### src/rtl/pic_host_master.sv
// CPU-side bus master for the interrupt controller: writes the ICW1..ICW4 init
// sequence over WR/A0/data_out, then services INT with a two-pulse INTA acknowledge.
module pic_host_master #(
    parameter int STROBE_CYCLES = 2,
    parameter int GAP_CYCLES    = 2
) (
    input  logic       clk,
    input  logic       reset,
    input  logic       init_start,
    input  logic [7:0] icw1,
    input  logic [7:0] icw2,
    input  logic [7:0] icw3,
    input  logic [7:0] icw4,
    input  logic       int_en,
    input  logic       INT,
    input  logic [7:0] data_in,
    output logic       WR,
    output logic       RD,
    output logic       A0,
    output logic       INTA,
    output logic [7:0] data_out,
    output logic       data_oe,
    output logic       busy,
    output logic       initialized,
    output logic [7:0] vector,
    output logic       vector_vld,
    output logic [2:0] dbg_state_o
);

    localparam int CMAX = (STROBE_CYCLES > GAP_CYCLES) ? STROBE_CYCLES : GAP_CYCLES;
    localparam int CW   = (CMAX > 1) ? $clog2(CMAX) : 1;
    localparam logic [CW-1:0] STB_LOAD = CW'(STROBE_CYCLES - 1);
    localparam logic [CW-1:0] GAP_LOAD = CW'(GAP_CYCLES - 1);

    typedef enum logic [2:0] {
        S_IDLE    = 3'd0,
        S_W_SETUP = 3'd1,
        S_W_LOW   = 3'd2,
        S_W_GAP   = 3'd3,
        S_A_LOW1  = 3'd4,
        S_A_GAP   = 3'd5,
        S_A_LOW2  = 3'd6,
        S_A_DONE  = 3'd7
    } state_t;

    state_t          state_q;
    logic [CW-1:0]   cnt_q;
    logic [1:0]      idx_q;
    logic [3:0][7:0] icw_q;
    logic            wr_q, a0_q, inta_q, oe_q, busy_q, init_q, vld_q;
    logic [7:0]      dout_q, vec_q;
    logic            int_meta_q, int_s_q;
    logic            nxt_vld_d;
    logic [1:0]      nxt_idx_d;

    always_ff @(posedge clk or posedge reset) begin
        if (reset) begin
            int_meta_q <= 1'b0;
            int_s_q    <= 1'b0;
        end else begin
            int_meta_q <= INT;
            int_s_q    <= int_meta_q;
        end
    end

    // Word after idx_q: ICW3 only in cascade mode (icw1[1]==0), ICW4 only if icw1[0]==1.
    always_comb begin
        nxt_vld_d = 1'b0;
        nxt_idx_d = 2'd0;
        case (idx_q)
            2'd0: begin
                nxt_vld_d = 1'b1;
                nxt_idx_d = 2'd1;
            end
            2'd1: begin
                if (!icw_q[0][1]) begin
                    nxt_vld_d = 1'b1;
                    nxt_idx_d = 2'd2;
                end else if (icw_q[0][0]) begin
                    nxt_vld_d = 1'b1;
                    nxt_idx_d = 2'd3;
                end
            end
            2'd2: begin
                if (icw_q[0][0]) begin
                    nxt_vld_d = 1'b1;
                    nxt_idx_d = 2'd3;
                end
            end
            default: ;
        endcase
    end

    always_ff @(posedge clk or posedge reset) begin
        if (reset) begin
            state_q <= S_IDLE;
            cnt_q   <= '0;
            idx_q   <= 2'd0;
            icw_q   <= '0;
            wr_q    <= 1'b1;
            a0_q    <= 1'b0;
            inta_q  <= 1'b1;
            dout_q  <= 8'h00;
            oe_q    <= 1'b0;
            busy_q  <= 1'b0;
            init_q  <= 1'b0;
            vec_q   <= 8'h00;
            vld_q   <= 1'b0;
        end else begin
            vld_q <= 1'b0;
            case (state_q)
                S_IDLE: begin
                    if (init_start) begin
                        icw_q   <= {icw4, icw3, icw2, icw1};
                        init_q  <= 1'b0;
                        idx_q   <= 2'd0;
                        dout_q  <= icw1;
                        a0_q    <= 1'b0;
                        oe_q    <= 1'b1;
                        busy_q  <= 1'b1;
                        state_q <= S_W_SETUP;
                    end else if (init_q && int_en && int_s_q) begin
                        oe_q    <= 1'b0;
                        inta_q  <= 1'b0;
                        cnt_q   <= STB_LOAD;
                        busy_q  <= 1'b1;
                        state_q <= S_A_LOW1;
                    end
                end
                S_W_SETUP: begin
                    wr_q    <= 1'b0;
                    cnt_q   <= STB_LOAD;
                    state_q <= S_W_LOW;
                end
                S_W_LOW: begin
                    if (cnt_q == '0) begin
                        wr_q    <= 1'b1;
                        cnt_q   <= GAP_LOAD;
                        state_q <= S_W_GAP;
                    end else begin
                        cnt_q <= cnt_q - 1'b1;
                    end
                end
                S_W_GAP: begin
                    if (cnt_q != '0) begin
                        cnt_q <= cnt_q - 1'b1;
                    end else if (nxt_vld_d) begin
                        idx_q   <= nxt_idx_d;
                        dout_q  <= icw_q[nxt_idx_d];
                        a0_q    <= 1'b1;
                        state_q <= S_W_SETUP;
                    end else begin
                        oe_q    <= 1'b0;
                        init_q  <= 1'b1;
                        busy_q  <= 1'b0;
                        state_q <= S_IDLE;
                    end
                end
                S_A_LOW1: begin
                    if (cnt_q == '0) begin
                        inta_q  <= 1'b1;
                        cnt_q   <= GAP_LOAD;
                        state_q <= S_A_GAP;
                    end else begin
                        cnt_q <= cnt_q - 1'b1;
                    end
                end
                S_A_GAP: begin
                    if (cnt_q == '0) begin
                        inta_q  <= 1'b0;
                        cnt_q   <= STB_LOAD;
                        state_q <= S_A_LOW2;
                    end else begin
                        cnt_q <= cnt_q - 1'b1;
                    end
                end
                S_A_LOW2: begin
                    // The controller drives the vector during the second pulse; take it on the last low cycle.
                    if (cnt_q == '0) begin
                        inta_q  <= 1'b1;
                        vec_q   <= data_in;
                        vld_q   <= 1'b1;
                        state_q <= S_A_DONE;
                    end else begin
                        cnt_q <= cnt_q - 1'b1;
                    end
                end
                S_A_DONE: begin
                    busy_q  <= 1'b0;
                    state_q <= S_IDLE;
                end
                default: begin
                    wr_q    <= 1'b1;
                    inta_q  <= 1'b1;
                    oe_q    <= 1'b0;
                    busy_q  <= 1'b0;
                    state_q <= S_IDLE;
                end
            endcase
        end
    end

    assign WR          = wr_q;
    assign RD          = 1'b1;
    assign A0          = a0_q;
    assign INTA        = inta_q;
    assign data_out    = dout_q;
    assign data_oe     = oe_q;
    assign busy        = busy_q;
    assign initialized = init_q;
    assign vector      = vec_q;
    assign vector_vld  = vld_q;
    assign dbg_state_o = state_q;

endmodule

### config.mk
export PLATFORM = asap7
export DESIGN_NAME = pic_host_master
export DESIGN_NICKNAME = d
export VERILOG_FILES = /design/src/rtl/pic_host_master.sv
export SDC_FILE = /design/constraint.sdc
export NUM_CORES = 1
export LEC_CHECK = 0
export BUFFER_PORTS_ARGS = -buffer_cell BUFx2_ASAP7_75t_R
export CORE_ASPECT_RATIO = 1.1
export CORE_MARGIN = 2
export CORE_UTILIZATION = 60
export CORNER = TC
export CTS_CLUSTER_SIZE = 14
export DETAILED_ROUTE_END_ITERATION = 8
export PLACE_DENSITY = 0.86
export SLEW_MARGIN = 20
export SYNTH_ARGS = -nofsm -noshare
export SYNTH_HDL_FRONTEND = slang
export SYNTH_SLANG_ARGS = --single-unit
### constraint.sdc
# times in ps, capacitances in fF
create_clock -name clk -period 650 [get_ports clk]
set_clock_uncertainty 5 [all_clocks]
set_input_delay 130 -clock clk [delete_from_list [all_inputs] [get_ports clk]]
set_output_delay 130 -clock clk [all_outputs]
set_load 1 [all_outputs]
=== Yosys cells after proc, flatten, opt, wreduce, memory -nomap -nowiden ===
Cells that the tools add are included.

* Flip-flop bits (word level): 63
* Input port bits: 45
* Output and inout port bits: 27
* Word-level logic and storage cells: 115

* Add/sub/neg operators: 1
* $lt $le $gt $ge: 1
* Equality and inequality tests: 21
* Mux-type cells: 51
* Bitwise logic cells: 1
* Reductions and logical operators: 22

{| class="wikitable"
|+ Operator list
! operator !! number
|-
| 2-to-1 mux 8 bit || 4
|-
| case mux 3 bit (8 select lines) || 1
|-
| 2-to-1 mux 1 bit || 22
|-
| != test 2 bit, second input constant || 11
|-
| 2-to-1 mux 3 bit || 7
|-
| binary-select mux 8 bit (select 2 bit) || 1
|-
| case mux 8 bit (2 select lines) || 1
|-
| AND reduction 4 bit || 4
|-
| == test 3 bit, second input constant || 4
|-
| 2-to-1 mux 2 bit || 5
|-
| case mux 1 bit (3 select lines) || 3
|-
| case mux 1 bit (2 select lines) || 4
|-
| == test 3 x 2 -> 1 bit, second input constant || 2
|-
| case mux 2 bit (3 select lines) || 1
|-
| AND reduction 2 bit || 3
|-
| AND reduction 6 bit || 1
|-
| nonzero test 3 bit || 2
|-
| AND reduction 5 bit || 1
|-
| case mux 1 bit (4 select lines) || 1
|-
| case mux 2 bit (2 select lines) || 1
|-
| nonzero test 2 bit || 2
|-
| nonzero test 4 bit || 1
|-
| OR reduction 2 bit || 2
|-
| == test 3 x 1 -> 1 bit, second input constant || 1
|-
| 11 further kinds || 12
|}

=== Depth between registers and ports, before layout ===
Gate-level depths: netlist of the first run.

* Depth in word-level cells: 8
* Mapped depth: 9
* Depth with buffers taken out: 6

=== Least setup slack after synthesis of the first run ===
OpenSTA, ideal clock, no wires.

* Path kind: input -> register
* Start: input init_start
* End: register icw_q[18] (netlist bit)
* Library setup time: 18.8 ps
* Data arrival time: 273.9 ps
* Required time: 626.2 ps
* Slack: 352.2 ps
* Cell stages on the path: 6
* Path buffers: 3
* Cell sequence: BUFx2 -> NAND2x1 -> BUFx2 -> BUFx3 -> NAND2x1 -> OA21x2

* Cells in the longest elaborated chain, start to end: 1

{| class="wikitable"
|+ RTL lines
! element !! line !! source
|-
| from (decl) || 9 || <nowiki>input logic init_start,</nowiki>
|-
| AND reduction 2 bit (no line) || -- ||
|-
| to (signal assigned) || 114 || <nowiki>icw_q <= {icw4, icw3, icw2, icw1};</nowiki>
|-
| to (decl) || 49 || <nowiki>logic [3:0][7:0] icw_q;</nowiki>
|}

Every way passes these cells.
A chain may end at the register's enable or synchronous reset.

=== Worst setup path in the final report of the first run ===
* Start: register state_q[0] (netlist: dbg_state_o[0])
* End: register icw_q[28] (netlist bit)

* Cells in the longest elaborated chain, start to end: 2

{| class="wikitable"
|+ RTL lines
! element !! line !! source
|-
| from (decl) || 46 || <nowiki>state_t state_q;</nowiki>
|-
| from (signal assigned) || 96 || <nowiki>state_q <= S_IDLE;</nowiki>
|-
| from (signal assigned) || 121 || <nowiki>state_q <= S_W_SETUP;</nowiki>
|-
| from (signal assigned) || 127 || <nowiki>state_q <= S_A_LOW1;</nowiki>
|-
| zero test 3 bit || 111 || <nowiki>case (state_q)</nowiki>
|-
| AND reduction 2 bit (no line) || -- ||
|}

Every way passes these cells.

==> results of run 1 <==
==> per-stage QoR <==
step | std cells | hold WS (ps) | instance area (µm²) | setup WS, ps | utilization [%]
6_report | 523 | 38.4 | 57.1 | 243 | 73.9
5_1_grt | 523 | 41.4 | 57.1 | 233 | 73.9
4_1_cts | 523 | 39.8 | 57.1 | 253 | 73.9
3_5_place_dp | 507 | 44.4 | 55.8 | 246 | 72.1
3_3_place_gp | 507 | 42.4 | 55.8 | 252 | 72.1
2_1_floorplan | 388 | 41.6 | 50.5 | 272 | -
==> Yosys cell counts (2+ instances only) <==
library cell	instances
BUFx6f	3
AO221x1	2
INVx1	37
AO21x1	29
AND3x1	19
OA22x2	3
OA21x2	54
BUFx3	6
NOR2x1	4
DFFASRHQNx1	63
BUFx2	11
AND2x2	3
OAI22x1	9
OR3x1	9
NAND2x1	43
OAI21x1	10
OA211x2	9
==> final timing paths <==
kind                               to  slack [ps]  depth (start not counted)
min in group asynchronous  vector_vld          63                          2
max in group asynchronous    icw_q[0]         454                          3
hold reg to reg               int_s_q          38                          1
hold / removal                int_s_q          38                          1
setup reg to reg            icw_q[28]         243                          4
setup / recovery            icw_q[28]         243                          4
==> power by group through the flow <==
stage	clock network (µW)	logic [µW]	registers (µW)
after global routing	73.9	287	223
after floorplan	0	262	208
final	70.2	273	220
after detailed placement	0	273	224
after CTS	70.3	274	220
after global placement	0	268	223
==> worst max-delay path, cell delays in order (launching register included) <==
cell         delay, ps
DFFASRHQNx1        100
AND3x1              50
NAND2x1             78
BUFx3               91
OA21x2              44
==> registers in the layout, summed over array words and instances (netlist names) <==
name,count
WR,1
data_oe,1
icw_q,32
int_s_q,1
dbg_state_o,3
initialized,1
cnt_q,1
data_out,8
A0,1
INTA,1
busy,1
vector_vld,1
int_meta_q,1
vector,8
idx_q,2
==> cell families (layout without fill, tap and decap cells) <==
logic type,count (synthesis),count (layout),synth area share (%)
and+or+nand+nor,84,84,15.8
AOI/OAI and AO/OA,119,119,26.5
buffers and inverters,58,125,7.63
DFF,63,63,50.0
other,1,64,0.0916
==> routing by layer <==
layer,vias up,wire length [µm],global-route usage [%]
M6,0,0,0
M2,1794,303,14.8
M4,65,123,2.83
M3,256,451,13.2
M5,2,61,3.79
M1,1286,-,-
M7,-,0,0
==> final cells by class <==
cell class              count  area (µm²)
multi-input cells         203        20.2
well taps                  68        1.98
flip-flops and latches     63        23.9
inverters                  37        1.63
tie cells                  64        2.80
clock inverters             6       0.539
repair buffers             72        5.28
clock buffers              10       0.831
fillers                   431        20.2
==> flow_summary.yaml, run 1 <==
clock_network:
  path_clk_slew_ps: 36
  post-cts-setup-buffers: 0
  cts_root_buf: "BUFx2"
  cts_tree: "built"
  clock_sinks: 63
  ctsHoldBuffers: 0
  htree_levels: 3
  cts_resized: 0
  cts_max_path_buffers: 2
  clock_latency_ps: 65
  cts_buffers: 9
synth:
  yosysTopAreaCell: "DFFASRHQNx1"
  netlist.area_leader.share_pct: 50.0
  synth_area_leaders: "DFFASRHQNx1 50%, OA21x2 12%, NAND2x1 7.9%, AO21x1 5.3%, AND3x1 3.5%"
  synth_ff_type: "DFFASRHQNx1"
  yosysWarnings: 1
  syn_area_um2: 47.7
  seq_area_frac_synth_pct: 50.0
  synth-async-reset-ratio_pct: 100
  ys_types: 28
  synthCells: 325
  synth_area_per_cell_um2: 0.147
  ys_seq_elements: 63
timing:
  tns_ps: 0
  hold_violations: 0
  rsz0062_at_grt: "false"
  setup_violations: 0
  drv_slew: 0
  period_share_pct: 62.7
  timing.max_slew.rel_slack_pct: 51.1
  min_period_ps: 407
  clock.fmax_mhz: 2450
  worst_pin_slew_ps: 157
global_route:
  gr-total-overflow: 0
  grt_pass1_vias: 3057
  grt_pass1_wl_um: 1500
  grt_max_degree: 51
  grtUsageTotal_pct: 7.00
critical_path:
  crit_arrival_ps: 448
  r2r-start: "dbg_state_o[0]"
  required_ps: 691
  crit_type: "reg -> reg"
  worstSetupEndpointType: "register"
  start_kind: "register"
  crit_fanout: 49
  startpoint: "dbg_state_o[0]"
pwr:
  vdd_ir_drop_max_mv: 2.49
  sw_frac_of_total_pct: 39.3
  p_per_area_nw_per_um2: 9860
  pwr-share-seq_pct: 39.0
  power.total_uw: 563
  p_switching_uw: 221
  power_frac_clock_pct: 12.5
  p_int_uw: 342
  combPwrFrac_pct: 48.5
  p_leak_uw: 0.0367
route:
  routed_wl_um: 940
  wl_per_cell_um: 1.80
  drtIter0Drc: 117
  drc: 0
  vias: 3403
  drtPass1Iterations: 4
  detail-route-antenna-nets: 0
  via_per_inst: 6.51
floorplanning:
  dieArea_um2: 167
  rows: 34
  core_area_um2: 77.3
  dieHeight_um: 13.4
  dieWidth_um: 12.5
  start_util_pct: 61.7
  ioPinCount: 72
hold_path:
  hold_path_class: "reg -> reg"
  hp-start: "int_meta_q"
placement:
  gp_congestion: 0.555
  hpwlAfterDp_um: 716
  port_buffers: 70
finish:
  area_delta_synth_final_pct: 19.6
  final_common_cell: "BUFx2"
  drive_gt1_share_pct: 35.8
  fin_nets: 495
  layout_common_cells: "79 x BUFx2, 64 x TIEHIx1, 63 x DFFASRHQNx1"
  diodes: 0
status:
  outcome: "completed"
run:
  cap_violations: 0
(Power assumes the default switching activity.)
==> inputs of run 2 (changes only) <==
--- a/config.mk
+++ b/config.mk
@@ -8,11 +8,11 @@
 export BUFFER_PORTS_ARGS = -buffer_cell BUFx2_ASAP7_75t_R
 export CORE_ASPECT_RATIO = 1.1
 export CORE_MARGIN = 2
-export CORE_UTILIZATION = 60
+export CORE_UTILIZATION = 51
 export CORNER = TC
 export CTS_CLUSTER_SIZE = 14
 export DETAILED_ROUTE_END_ITERATION = 8
-export PLACE_DENSITY = 0.86
+export PLACE_DENSITY = 0.78
 export SLEW_MARGIN = 20
 export SYNTH_ARGS = -nofsm -noshare
 export SYNTH_HDL_FRONTEND = slang
==> constraint.sdc (replaced) <==
# times in ps, capacitances in fF
create_clock -name clk -period 340 [get_ports clk]
set_clock_uncertainty 5 [all_clocks]
set_input_delay 68 -clock clk [delete_from_list [all_inputs] [get_ports clk]]
set_output_delay 68 -clock clk [all_outputs]
set_load 1 [all_outputs]
==> run 2 against run 1 <==
  * Critical path depth is 2 higher
  * Routed wire length increased by 5.4%
  * Global-route usage shrank 0.45 points
  * Largest cell class unchanged
  * First-iteration DRC count rose by 14%
==> flow_summary.yaml, run 2 (same netlist as run 1, synthesis figures left out) <==
status:
  outcome: "completed"
run:
  cap_violations: 0
hold_path:
  hp-start: "INT"
  hold_path_class: "in -> reg"
timing:
  setup_violations: 0
  rsz0062_at_grt: "false"
  timing.max_slew.rel_slack_pct: 62.4
  tns_ps: 0
  worst_pin_slew_ps: 120
  period_share_pct: 94.0
  clock.fmax_mhz: 3130
  min_period_ps: 319
  hold_violations: 0
  drv_slew: 0
global_route:
  grt_pass1_wl_um: 1590
  grt_pass1_vias: 3198
  grt_max_degree: 54
  gr-total-overflow: 0
  grtUsageTotal_pct: 6.56
critical_path:
  worstPathCellList: "INVx1 -> AO21x1 -> AND4x2 -> AO21x2 -> AND3x1 -> AO221x1"
  crit_arrival_ps: 360
  start_kind: "register"
  required_ps: 380
  crit_type: "reg -> reg"
  worstSetupEndpointType: "register"
  path_delay_family: "compound AO/OA/AOI/OAI gates"
  cp_num_buf_inv: 1
  startpoint: "icw_q[0]"
  critPathSlowestCell: "DFFASRHQNx1"
  r2r-start: "icw_q[0]"
  crit_fanout: 16
  slowest_delay_ps: 76
floorplanning:
  core_area_um2: 88.7
  dieHeight_um: 14.1
  start_util_pct: 53.8
  ioPinCount: 72
  rows: 36
  dieArea_um2: 187
  dieWidth_um: 13.2
route:
  wl_m2_um: 357
  wl_per_cell_um: 1.85
  wl_m3_um: 457
  drc: 0
  detail-route-antenna-nets: 0
  routed_wl_um: 991
  m4_length_um: 122
  drtIter0Drc: 133
  drtPass1Iterations: 3
  vias: 3415
  via_per_inst: 6.36
clock_network:
  path_clk_slew_ps: 32
  cts_root_buf: "BUFx2"
  post-cts-setup-buffers: 0
  cts_max_path_buffers: 2
  clock_sinks: 63
  ctsHoldBuffers: 1
  cts_tree: "built"
  clock_latency_ps: 64
  htree_levels: 3
  cts_buffers: 9
  cts_resized: 0
placement:
  placed_cells: 520
  gp_congestion: 0.585
  hpwlAfterDp_um: 766
  port_buffers: 70
pwr:
  p_leak_uw: 0.0382
  p_per_area_nw_per_um2: 18900
  vdd_ir_drop_max_mv: 4.83
finish:
  diodes: 0
  fillerInstances: 513
  fin_nets: 505
  largest_register_ffs: 32
  top_register: "icw_q"
  area_delta_synth_final_pct: 22.0
  final_common_cell: "BUFx2"
  layout_common_cells: "81 x BUFx2, 64 x TIEHIx1, 63 x DFFASRHQNx1"
  drive_gt1_share_pct: 37.2
  stdcell_count: 537
## run 2: changes by cell type in the layout (fill, tap and decap cells not counted)
cell | before | now
BUFx2 | 79 | 81
INVx5 | 3 | 1
BUFx3 | 2 | 10
BUFx10 | 0 | 1
BUFx6f | 0 | 1
## run 2: final cells by class
cell class | count | area [µm²] | area share [%]
clock buffers | 12 | 1.11 | 1.90
clock inverters | 4 | 0.335 | 0.576
inverters | 37 | 1.63 | 2.80
multi-input cells | 203 | 20.2 | 34.7
flip-flops and latches | 63 | 23.9 | 41.0
well taps | 72 | 2.10 | 3.61
tie cells | 64 | 2.80 | 4.81
repair buffers | 82 | 6.20 | 10.6
## run 2: where the power goes
group,switching [µW],internal (µW),total (µW)
sequential,69.7,339,408
clock,82.6,56.9,140
combinational,269,285,554
## run 2: worst paths after layout
path / endpoint / slack, ps / depth (start not counted)
setup / recovery: data_out[0] / 21 / 6
hold / removal: int_meta_q / 13 / 2
setup reg to reg: data_out[0] / 21 / 6
hold reg to reg: int_s_q / 34 / 1
max in group asynchronous: icw_q[29] / 215 / 3
min in group asynchronous: int_s_q / 20 / 2
## run 2: metrics by stage
stage	total power, µW	setup slack (ps)	util (%)	cell area [µm²]	hold slack, ps
3_5_place_dp	971	25.1	63.9	56.7	42.5
4_1_cts	1110	19.3	65.6	58.2	10.7
5_1_grt	1150	6.33	65.6	58.2	5.88
6_report	1100	20.5	65.6	58.2	12.9
2_1_floorplan	899	23.9	-	50.5	41.6
3_3_place_gp	961	31.6	63.9	56.7	42.6
## run 2: routing by layer
layer | global-route usage, % | vias up | part of all wire (%)
M1 | - | 1306 | -
M2 | 13.8 | 1852 | 36
M3 | 12.2 | 207 | 46
M4 | 3.59 | 50 | 12
M5 | 2.84 | 0 | 5.4
M6 | 0 | 0 | 0
M7 | 0 | - | 0
## run 2: worst reg2reg max path, delay by kind of cell, from the launching register on
| kind | cells | stage delay, ps |
|---|---|---|
| DFF | 1 | 76 |
| and+or+nand+nor | 2 | 80 |
| buffers and inverters | 1 | 33 |
| AOI/OAI and AO/OA | 3 | 109 |
==> inputs of run 3 (changes only) <==
--- a/config.mk
+++ b/config.mk
@@ -7,11 +7,12 @@
 export LEC_CHECK = 0
 export BUFFER_PORTS_ARGS = -buffer_cell BUFx2_ASAP7_75t_R
 export CORE_ASPECT_RATIO = 1.1
-export CORE_MARGIN = 2
+export CORE_MARGIN = 1
 export CORE_UTILIZATION = 51
 export CORNER = TC
 export CTS_CLUSTER_SIZE = 14
 export DETAILED_ROUTE_END_ITERATION = 8
+export GPL_ROUTABILITY_DRIVEN = 1
 export PLACE_DENSITY = 0.78
 export SLEW_MARGIN = 20
 export SYNTH_ARGS = -nofsm -noshare
==> run 3 against run 2 <==
  * Sequential share of layout area shrank 0.41 points
  * Flip-flop and latch count is the same
  * Via count grew 0.61%
  * Largest cell class unchanged
  * First-iteration DRC count shrank 42%
  * Critical path depth is the same
  * Total power grew 2.4%
==> flow_summary.yaml, run 3 (same netlist as run 1, synthesis figures left out) <==
status:
  outcome: "completed"
critical_path:
  required_ps: 382
  crit_type: "reg -> reg"
  crit_fanout: 54
  start_kind: "register"
  crit_arrival_ps: 361
  worstSetupEndpointType: "register"
global_route:
  grt_max_degree: 55
  gr-total-overflow: 0
  grtUsageTotal_pct: 8.47
  grt_pass1_wl_um: 1470
  grt_pass1_vias: 3251
timing:
  period_share_pct: 93.6
  clock.fmax_mhz: 3140
  timing.max_slew.rel_slack_pct: 61.6
  timing.hold.ws_ps: 9.40
  rsz0062_at_grt: "false"
  min_period_ps: 318
  drv_slew: 0
  hold_violations: 0
  worst_pin_slew_ps: 123
  tns_ps: 0
  setup_violations: 0
clock_network:
  htree_levels: 3
  cts_tree: "built"
  cts_resized: 0
  post-cts-setup-buffers: 0
  cts_root_buf: "BUFx2"
  path_clk_slew_ps: 34
  cts_max_path_buffers: 2
  clock_latency_ps: 65
  clock_sinks: 63
  cts_buffers: 9
floorplanning:
  start_util_pct: 52.1
  ioPinCount: 72
  rows: 37
  core_area_um2: 91.7
  dieHeight_um: 12.1
  dieWidth_um: 11.2
  dieArea_um2: 136
placement:
  hpwlAfterDp_um: 684
  gp_congestion: 0.570
  port_buffers: 70
route:
  wl_m2_um: 323
  wl_per_cell_um: 1.69
  drtPass1Iterations: 4
  routed_wl_um: 913
  vias: 3436
  drtIter0Drc: 77
  wl_m3_um: 443
  m4_length_um: 96
  via_per_inst: 6.35
  drc: 0
  detail-route-antenna-nets: 0
finish:
  drive_gt1_share_pct: 37.5
  final_common_cell: "BUFx2"
  top_register: "icw_q"
  fillerInstances: 511
  fin_nets: 507
  largest_register_ffs: 32
  area_delta_synth_final_pct: 23.2
  layout_common_cells: "80 x BUFx2, 64 x TIEHIx1, 63 x DFFASRHQNx1"
  post-route-util_pct: 64.1
  diodes: 0
pwr:
  p_leak_uw: 0.0391
  p_per_area_nw_per_um2: 19200
  power.total_uw: 1130
  vdd_ir_drop_max_mv: 5.27
run:
  cap_violations: 0
hold_path:
  hold_path_class: "in -> reg"
[run 3: cell count changes in the layout (fill, tap and decap cells not counted)]
| cell | delta |
|---|---|
| BUFx2 | -1 |
| INVx5 | -1 |
| BUFx8 | +1 |
| INVx3 | -2 |
| INVx4 | +2 |
| BUFx10 | +1 |
| BUFx6f | +2 |
[run 3: final timing paths]
path                               to      startpoint  slack (ps)  cells after the start
max reg2reg                  icw_q[2]  dbg_state_o[0]          22                      6
min reg2reg                   int_s_q      int_meta_q          40                      1
min in group asynchronous   vector[5]           reset          16                      2
min                        int_meta_q             INT           9                      2
max                          icw_q[2]  dbg_state_o[0]          22                      6
max in group asynchronous   icw_q[24]           reset         226                      3
[run 3: final cells by class]
cell class | instances | area [µm²] | share of cell area [%]
multi-input combinational | 203 | 20.2 | 34.3
timing repair buffer | 84 | 6.49 | 11.0
tie | 64 | 2.80 | 4.76
sequential | 63 | 23.9 | 40.6
inverter | 37 | 1.63 | 2.78
clock inverter | 3 | 0.262 | 0.446
tap | 74 | 2.16 | 3.67
clock buffer | 13 | 1.41 | 2.40
[run 3: through the flow]
stage | area (µm²) | worst slack (ps) | cells
finish | 58.8 | 21.9 | 541
floorplan | 50.5 | 23.9 | 388
global placement | 57.1 | 34.8 | 524
global route | 58.8 | 16.0 | 541
detailed placement | 57.1 | 26.3 | 524
CTS | 58.8 | 25.2 | 541
[run 3: worst max-delay path, cell delays in order (launching register included)]
cell	delay (ps)
DFFASRHQNx1	73
BUFx3	32
AND3x1	49
NAND2x1	22
BUFx6f	34
NAND2x1	28
OA21x2	25
[run 3: repair_timing]
action                                  4_1_cts  5_1_grt
hold buffers                                  1        0
endpoints found under the setup margin        0        0
endpoints found under the hold margin         1        0
[run 3: report_power, final]
| part | total, µW | switching (µW) | leakage (µW) | internal, µW |
|---|---|---|---|---|
| combinational | 563 | 271 | 0.0255 | 292 |
| sequential | 408 | 69.2 | 0.0116 | 339 |
| clock | 158 | 83.4 | 0.00201 | 74.6 |
[run 3: routing by layer]
metal  global-route usage, %  share of wire [%]
M7                         0                  0
M6                         0                  0
M5                      3.95                5.5
M4                      3.62                 11
M3                      16.3                 49
M2                      18.1                 35
